## src/rtl/pwm_pkg.sv

```systemverilog
// Shared widths and state encoding for the PWM link (driver and decoder).
// Constants only; no latency or flow control.
package pwm_pkg;

    localparam int PWM_DUTY_W  = 8;
    localparam int PWM_PERIOD  = 256;
    localparam int PWM_TIMEOUT = 512;

    typedef enum logic [1:0] {
        IDLE    = 2'd0,
        MEASURE = 2'd1,
        STUCK   = 2'd2
    } pwm_dec_state_t;

    // Counter width able to hold TIMEOUT itself.
    function automatic int pwm_cnt_w(input int timeout);
        return $clog2(timeout) + 1;
    endfunction

endpackage

```

## src/rtl/pwm_decoder_sync_edge_detect.sv

```systemverilog
// Synchronizes an asynchronous level and flags its rising edge.
// Latency: level after STAGES edges, rise for one cycle; no backpressure.
module sync_edge_detect #(
    parameter int STAGES = 2
) (
    input  logic i_clk,
    input  logic i_rst_n,
    input  logic i_async,
    output logic o_level,
    output logic o_rise
);

    logic [STAGES-1:0] r_sync;
    logic              r_prev;

    always_ff @(posedge i_clk or negedge i_rst_n) begin
        if (!i_rst_n) begin
            r_sync <= '0;
            r_prev <= 1'b0;
        end else begin
            r_sync <= {r_sync[STAGES-2:0], i_async};
            r_prev <= r_sync[STAGES-1];
        end
    end

    assign o_level = r_sync[STAGES-1];
    assign o_rise  = r_sync[STAGES-1] & ~r_prev;

endmodule

```

## src/rtl/pwm_decoder.sv

```systemverilog
// Recovers duty/period of a PWM input per rise-to-rise cycle and flags stuck input.
// Outputs registered SYNC_STAGES edges after pwm_in is sampled high; no backpressure.
module pwm_decoder
    import pwm_pkg::*;
#(
    parameter int DUTY_W      = PWM_DUTY_W,
    parameter int PERIOD      = PWM_PERIOD,
    parameter int SYNC_STAGES = 2,
    parameter int TIMEOUT     = PWM_TIMEOUT
) (
    input  logic                      clk,
    input  logic                      reset,
    input  logic                      pwm_in,
    output logic [DUTY_W-1:0]         duty_value,
    output logic [$clog2(TIMEOUT):0]  period_value,
    output logic                      duty_valid,
    output logic                      period_err,
    output logic                      stuck,
    output logic                      stuck_level
);

    localparam int CNT_W = pwm_cnt_w(TIMEOUT);
    localparam logic [CNT_W-1:0] TIMEOUT_C  = CNT_W'(TIMEOUT);
    localparam logic [CNT_W-1:0] PERIOD_C   = CNT_W'(PERIOD);
    localparam logic [CNT_W-1:0] DUTY_MAX_C = CNT_W'((1 << DUTY_W) - 1);
    localparam logic [CNT_W-1:0] ONE_C      = CNT_W'(1);

    logic             w_level;
    logic             w_rise;
    logic             w_timeout;
    logic             w_meas;
    logic             w_stuck_entry;
    logic             w_in_stuck;
    logic [CNT_W-1:0] r_period_cnt;
    logic [CNT_W-1:0] r_high_cnt;
    pwm_dec_state_t   r_state;
    pwm_dec_state_t   w_state_nxt;

    sync_edge_detect #(
        .STAGES (SYNC_STAGES)
    ) u_sync (
        .i_clk   (clk),
        .i_rst_n (reset),
        .i_async (pwm_in),
        .o_level (w_level),
        .o_rise  (w_rise)
    );

    // The rise cycle itself counts as the first cycle of the new period.
    always_ff @(posedge clk or negedge reset) begin
        if (!reset) begin
            r_period_cnt <= '0;
            r_high_cnt   <= '0;
        end else if (w_rise) begin
            r_period_cnt <= ONE_C;
            r_high_cnt   <= ONE_C;
        end else begin
            if (r_period_cnt != TIMEOUT_C)
                r_period_cnt <= r_period_cnt + ONE_C;
            if (w_level && r_high_cnt != TIMEOUT_C)
                r_high_cnt <= r_high_cnt + ONE_C;
        end
    end

    assign w_timeout = (r_period_cnt == TIMEOUT_C);

    always_ff @(posedge clk or negedge reset) begin
        if (!reset) r_state <= IDLE;
        else        r_state <= w_state_nxt;
    end

    always_comb begin
        w_state_nxt = r_state;
        case (r_state)
            IDLE:    if (w_rise) w_state_nxt = MEASURE;
                     else if (w_timeout) w_state_nxt = STUCK;
            MEASURE: if (!w_rise && w_timeout) w_state_nxt = STUCK;
            STUCK:   if (w_rise) w_state_nxt = MEASURE;
            default: w_state_nxt = IDLE;
        endcase
    end

    // A rise coinciding with the timeout is a normal (erroneous-period) measurement.
    always_comb begin
        w_meas        = (r_state == MEASURE) && w_rise;
        w_stuck_entry = (r_state != STUCK) && !w_rise && w_timeout;
        w_in_stuck    = (r_state == STUCK);
    end

    always_ff @(posedge clk or negedge reset) begin
        if (!reset) begin
            duty_value   <= '0;
            period_value <= '0;
            duty_valid   <= 1'b0;
            period_err   <= 1'b0;
            stuck        <= 1'b0;
            stuck_level  <= 1'b0;
        end else begin
            duty_valid <= w_meas | w_stuck_entry;
            if (w_meas) begin
                duty_value   <= (r_high_cnt > DUTY_MAX_C) ? '1 : r_high_cnt[DUTY_W-1:0];
                period_value <= r_period_cnt;
                period_err   <= (r_period_cnt != PERIOD_C);
            end
            if (w_stuck_entry) begin
                stuck        <= 1'b1;
                stuck_level  <= w_level;
                duty_value   <= w_level ? '1 : '0;
                period_value <= '0;
                period_err   <= 1'b1;
            end
            if (w_in_stuck) begin
                stuck_level <= w_level;
                if (w_rise) stuck <= 1'b0;
            end
        end
    end

endmodule

```

## config.mk

```make
export PLATFORM = asap7
export DESIGN_NAME = pwm_decoder
export DESIGN_NICKNAME = d
export VERILOG_FILES = /design/src/rtl/pwm_pkg.sv /design/src/rtl/pwm_decoder_sync_edge_detect.sv /design/src/rtl/pwm_decoder.sv
export SDC_FILE = /design/constraint.sdc
export NUM_CORES = 1
export LEC_CHECK = 0
export BUFFER_PORTS_ARGS = -buffer_cell BUFx2_ASAP7_75t_R
export CAP_MARGIN = 40
export CORE_UTILIZATION = 50
export CORNER = WC
export CTS_CLUSTER_DIAMETER = 20
export DETAILED_ROUTE_END_ITERATION = 10
export GPL_ROUTABILITY_DRIVEN = 1
export GPL_TIMING_DRIVEN = 0
export PLACE_DENSITY = 0.71
export REMOVE_ABC_BUFFERS = 1
export SLEW_MARGIN = 20
export SYNTH_ARGS = -nofsm -noshare
export SYNTH_HDL_FRONTEND = slang
export SYNTH_SLANG_ARGS = --single-unit
```

## constraint.sdc

```tcl
# times in ps, capacitances in fF
create_clock -name clk -period 550 [get_ports clk]
set_input_delay 0 -clock clk [delete_from_list [all_inputs] [get_ports clk]]
set_output_delay 0 -clock clk [all_outputs]
set_load 5 [all_outputs]
```

==> results by stage <==
Clock network:
- CTS built an H-tree with a depth of 2.
- Clock-pin slew was measured on the worst setup and hold paths at roughly 67 ps.
- TritonCTS built the clock tree.
- The cell sitting at the root of the clock tree is a BUFx2.
- The number of buffers added by the clock tree synthesis step is 5.
- The clock latency reported for the late side of the worst-skew pair is 85 ps.
- The maximum clock insertion buffer count is 2.
- The clock net sink count is between 40 and 50.

Drt:
- The DRC violation count after routing is 0.
- The routed wirelength normalized by instance count is approximately 1.5 um.
- The initial detailed-routing violation count is 26.
- For this block, the routed nets add up to between 500 and 600 um of wire.
- The overall via count from detail_route is around 2,300.
- Before antenna repair, the detailed router went through 3 iterations.
- In the routed layout, each cell is associated on average with a via count of about 6.0.
- The count of nets left with antenna violations once routing finished came out at 0.

Synth:
- In this run the mean area of a mapped cell was 0.150 sq um.
- Yosys attributes the largest share of cell area to DFFASRHQNx1, OAI21x1, AND3x1, INVx1, AO21x1.
- Of the total synthesized cell area, the portion taken by XOR and XNOR cells is 0.0250.
- The most area-hungry cell type in the Yosys netlist is DFFASRHQNx1.
- Of the total synthesized cell area, the portion taken by full adders, half adders and majority gates is 0.00394.
- The combinational family with the most area after synthesis is simple AND/OR/NAND/NOR gates.
- The cell area that synthesis handed to floorplanning was approximately 33 sq um.
- After synthesis the netlist holds a flip-flop and latch count of 47.
- After technology mapping, the gate count stands at ~220.
- For this run, the number of Yosys warnings is 1.
- The number of unique standard cell types used by synthesis is 30.
- For this run, the register share of the synthesized area comes to 0.535.
- The share of the synthesized area in compound gates (AO/OA/AOI/OAI) is 0.170.
- The area share of the largest cell type after synthesis is 0.535.
- The simple-gate area share of the yosys netlist is 0.190.

STA:
- At the pin with the least slew margin, the transition time is between 150 and 200 ps.
- Subtracting the final worst setup slack from the clock period gives roughly 530 ps.
- For this run, the top clock speed supported by timing is 1.89 GHz.
- Setup repair after global routing left no endpoint under its margin.
- The max-slew violation total from the final report is 0.
- The relative slew slack is 0.444.
- The count of endpoints failing hold in the final timing report is 0.
- Setup violations remaining at the end of the flow were counted as 0.
- On the final layout, the worst clock skew is slightly above 10 ps.
- In the finished design, the share of the clock period the worst path needs comes to 0.964.

Finish:
- Fill cells in the final layout number 354.
- Summing all flip-flop and latch instances after layout gives around 18 sq um.
- The area growth from synthesis to layout is 23.7%.
- The finished cells cover 41.2 sq um.
- The net count reported at finish is about 320.
- The final cell utilization of the core is 0.649.
- The area taken by multi-input logic gates is 13.0 sq um.
- The most common cell after layout, fill and taps aside is BUFx2.
- In the layout the commonest cells are BUFx2, DFFASRHQNx1, TIEHIx1.
- Of the cells placed in the final design, the portion with a size suffix greater than 1 is 0.271.
- The number of antenna diodes in the final layout is 0.

Critical path:
- For this run, the slowest stage of the critical path takes 116 ps.
- The critical setup path kind is register to register.
- The worst register-to-register path begins at r_period_cnt[6].
- The worst-path cell with the longest stage delay is DFFASRHQNx1.
- The startpoint class of the critical path is a register.
- The launching instance or port of the critical path is r_period_cnt[6].
- The nature of the critical path endpoint is a register.
- Of all nets on the critical path, the largest fanout is 19.
- The signal on the critical path passes through AND4x1 > AND4x2 > OR2x4 > NAND2x1 > BUFx6f > BUFx6f > BUFx6f > OAI21x1.
- The slack of the worst reg-to-reg path is 20 ps.
- The data required time at the worst endpoint is 604 ps.
- The cell seen most often among critical-path stages is BUFx6f.
- Data on the critical path arrives at its endpoint at just under 600 ps.

Placed design:
- After detailed placement, the total cell area comes to a little under 40 sq um.
- The congestion estimate from routability-driven global placement came to just over 0.5.
- The sum of net half-perimeters after detailed placement is about 380 um.
- The count of buffers added on input and output ports is 24.

Global routing:
- The via count of the first global-routing pass is 2,116.
- The first global-routing pass estimated about 940 um of wire.
- The maximum number of pins on one net before global-route repair is 48.
- Across every metal layer, demand over resource in global routing totals 0.0715.
- The total overflow left after global routing is 0.

Floorplanning:
- In this run the horizontal extent of the chip is around 10 um.
- The initial standard-cell utilization of the core is 0.525.
- The core box area is 63.4 sq um.
- The number of placement rows is 29.
- The die covers between 100 and 150 sq um.
- The height of the die is between 10 and 15 um.
- 25 I/O pins were placed.

Run status:
- The run finished with clean final reports.

Pwr:
- The leakage component of the power is 407 nW.
- VDD sags by at most 1.30 mV.
- Dividing total power by cell area gives a power density of a little under 4000 mW/mm^2.

Worst hold path:
- The tightest min-delay check is of the input port to register type.
- The critical hold path startpoint is pwm_in.

Run:
- The max-capacitance violation count is 0.
[synthesized netlist by cell type]
cell	count
DFFASRHQNx1	47
INVx1	39
AND3x1	20
OAI21x1	19
AO21x1	15
NAND2x1	14
AOI21x1	9
AND2x2	7
AND4x1	7
OA21x2	7
OR3x1	6
BUFx3	4
OR2x2	4
OR4x1	4
BUFx2	3
XNOR2x1	2
XOR2x2	2
AND2x4	1
AND4x2	1
AND5x1	1
AO22x1	1
AO31x2	1
BUFx6f	1
INVx2	1
MAJx2	1
NAND3x1	1
NOR2x1	1
OR5x1	1
TIEHIx1	1
XNOR2x2	1
[flip-flops by register name (all words and copies together), names as in the netlist]
signal	count
duty_valid	1
duty_value	8
period_err	1
period_value	10
r_high_cnt	10
r_period_cnt	10
r_state	2
stuck	1
stuck_level	1
u_sync.r_prev	1
u_sync.r_sync	2
[where the power goes]
| group | switching (mW) | internal [mW] | leakage [nW] |
|---|---|---|---|
| Combinational | 0.0285 | 0.0239 | 298 |
| Sequential | 0.00740 | 0.0684 | 101 |
| Clock | 0.0246 | 0.0100 | 7.78 |
[cell families (layout without fill, tap and decap cells)]
family,Yosys count,in the layout
AO/OA/AOI/OAI,52,52
XOR/XNOR,5,5
adder cells (fa/ha/maj),1,1
buffers and inverters,48,101
flip-flops,47,47
other,1,47
AND/OR/NAND/NOR,68,68
[cell type report]
type | count | area share
well taps | 58 | 0.0411
clock buffers | 6 | 0.0106
clock inverters | 2 | 0.00354
flip-flops and latches | 47 | 0.433
tie cells | 47 | 0.0499
multi-input cells | 126 | 0.315
inverters | 40 | 0.0428
repair buffers | 53 | 0.104
[metrics by stage]
stage	worst slack [ps]	hold slack, ps	power, mW	std cells	setup TNS [ps]
3_3_place_gp	-118	6.89	0.122	342	-1827
4_1_cts	7.39	8.20	0.160	369	0
2_1_floorplan	-28.0	-28.2	0.112	260	-45.2
3_5_place_dp	-20.9	6.94	0.124	348	-121
5_1_grt	1.98	7.44	0.169	379	0
6_report	19.5	11.6	0.163	379	0
[what timing repair did]
item,4_1_cts,5_1_grt
endpoints found under the hold margin,48,0
hold buffers,9,0
setup buffers,4,10
endpoints found under the setup margin,6,6
[per-layer routing]
layer,part of all wire,up-vias,wire (um),track usage
M4,0.098,14,54,0.0238
M7,0,-,0,0
M2,0.39,1274,216,0.160
M6,0,0,0,0
M5,0.020,0,11,0.0202
M1,-,874,-,-
M3,0.49,117,271,0.146
[final timing paths]
check	to	cells after the start
setup / recovery	duty_value[5]	8
hold reg to reg	u_sync.r_sync[1]	1
max in group asynchronous	r_high_cnt[3]	6
hold / removal	u_sync.r_sync[0]	5
setup reg to reg	duty_value[5]	8
min in group asynchronous	period_value[6]	6
[worst max-delay path: cells and delay by family (launching register included)]
family	cells	cell delay [ps]
compound gates	1	19
buf+inv	3	115
flops	1	116
simple gates	4	247
(Power assumes the default switching activity.)
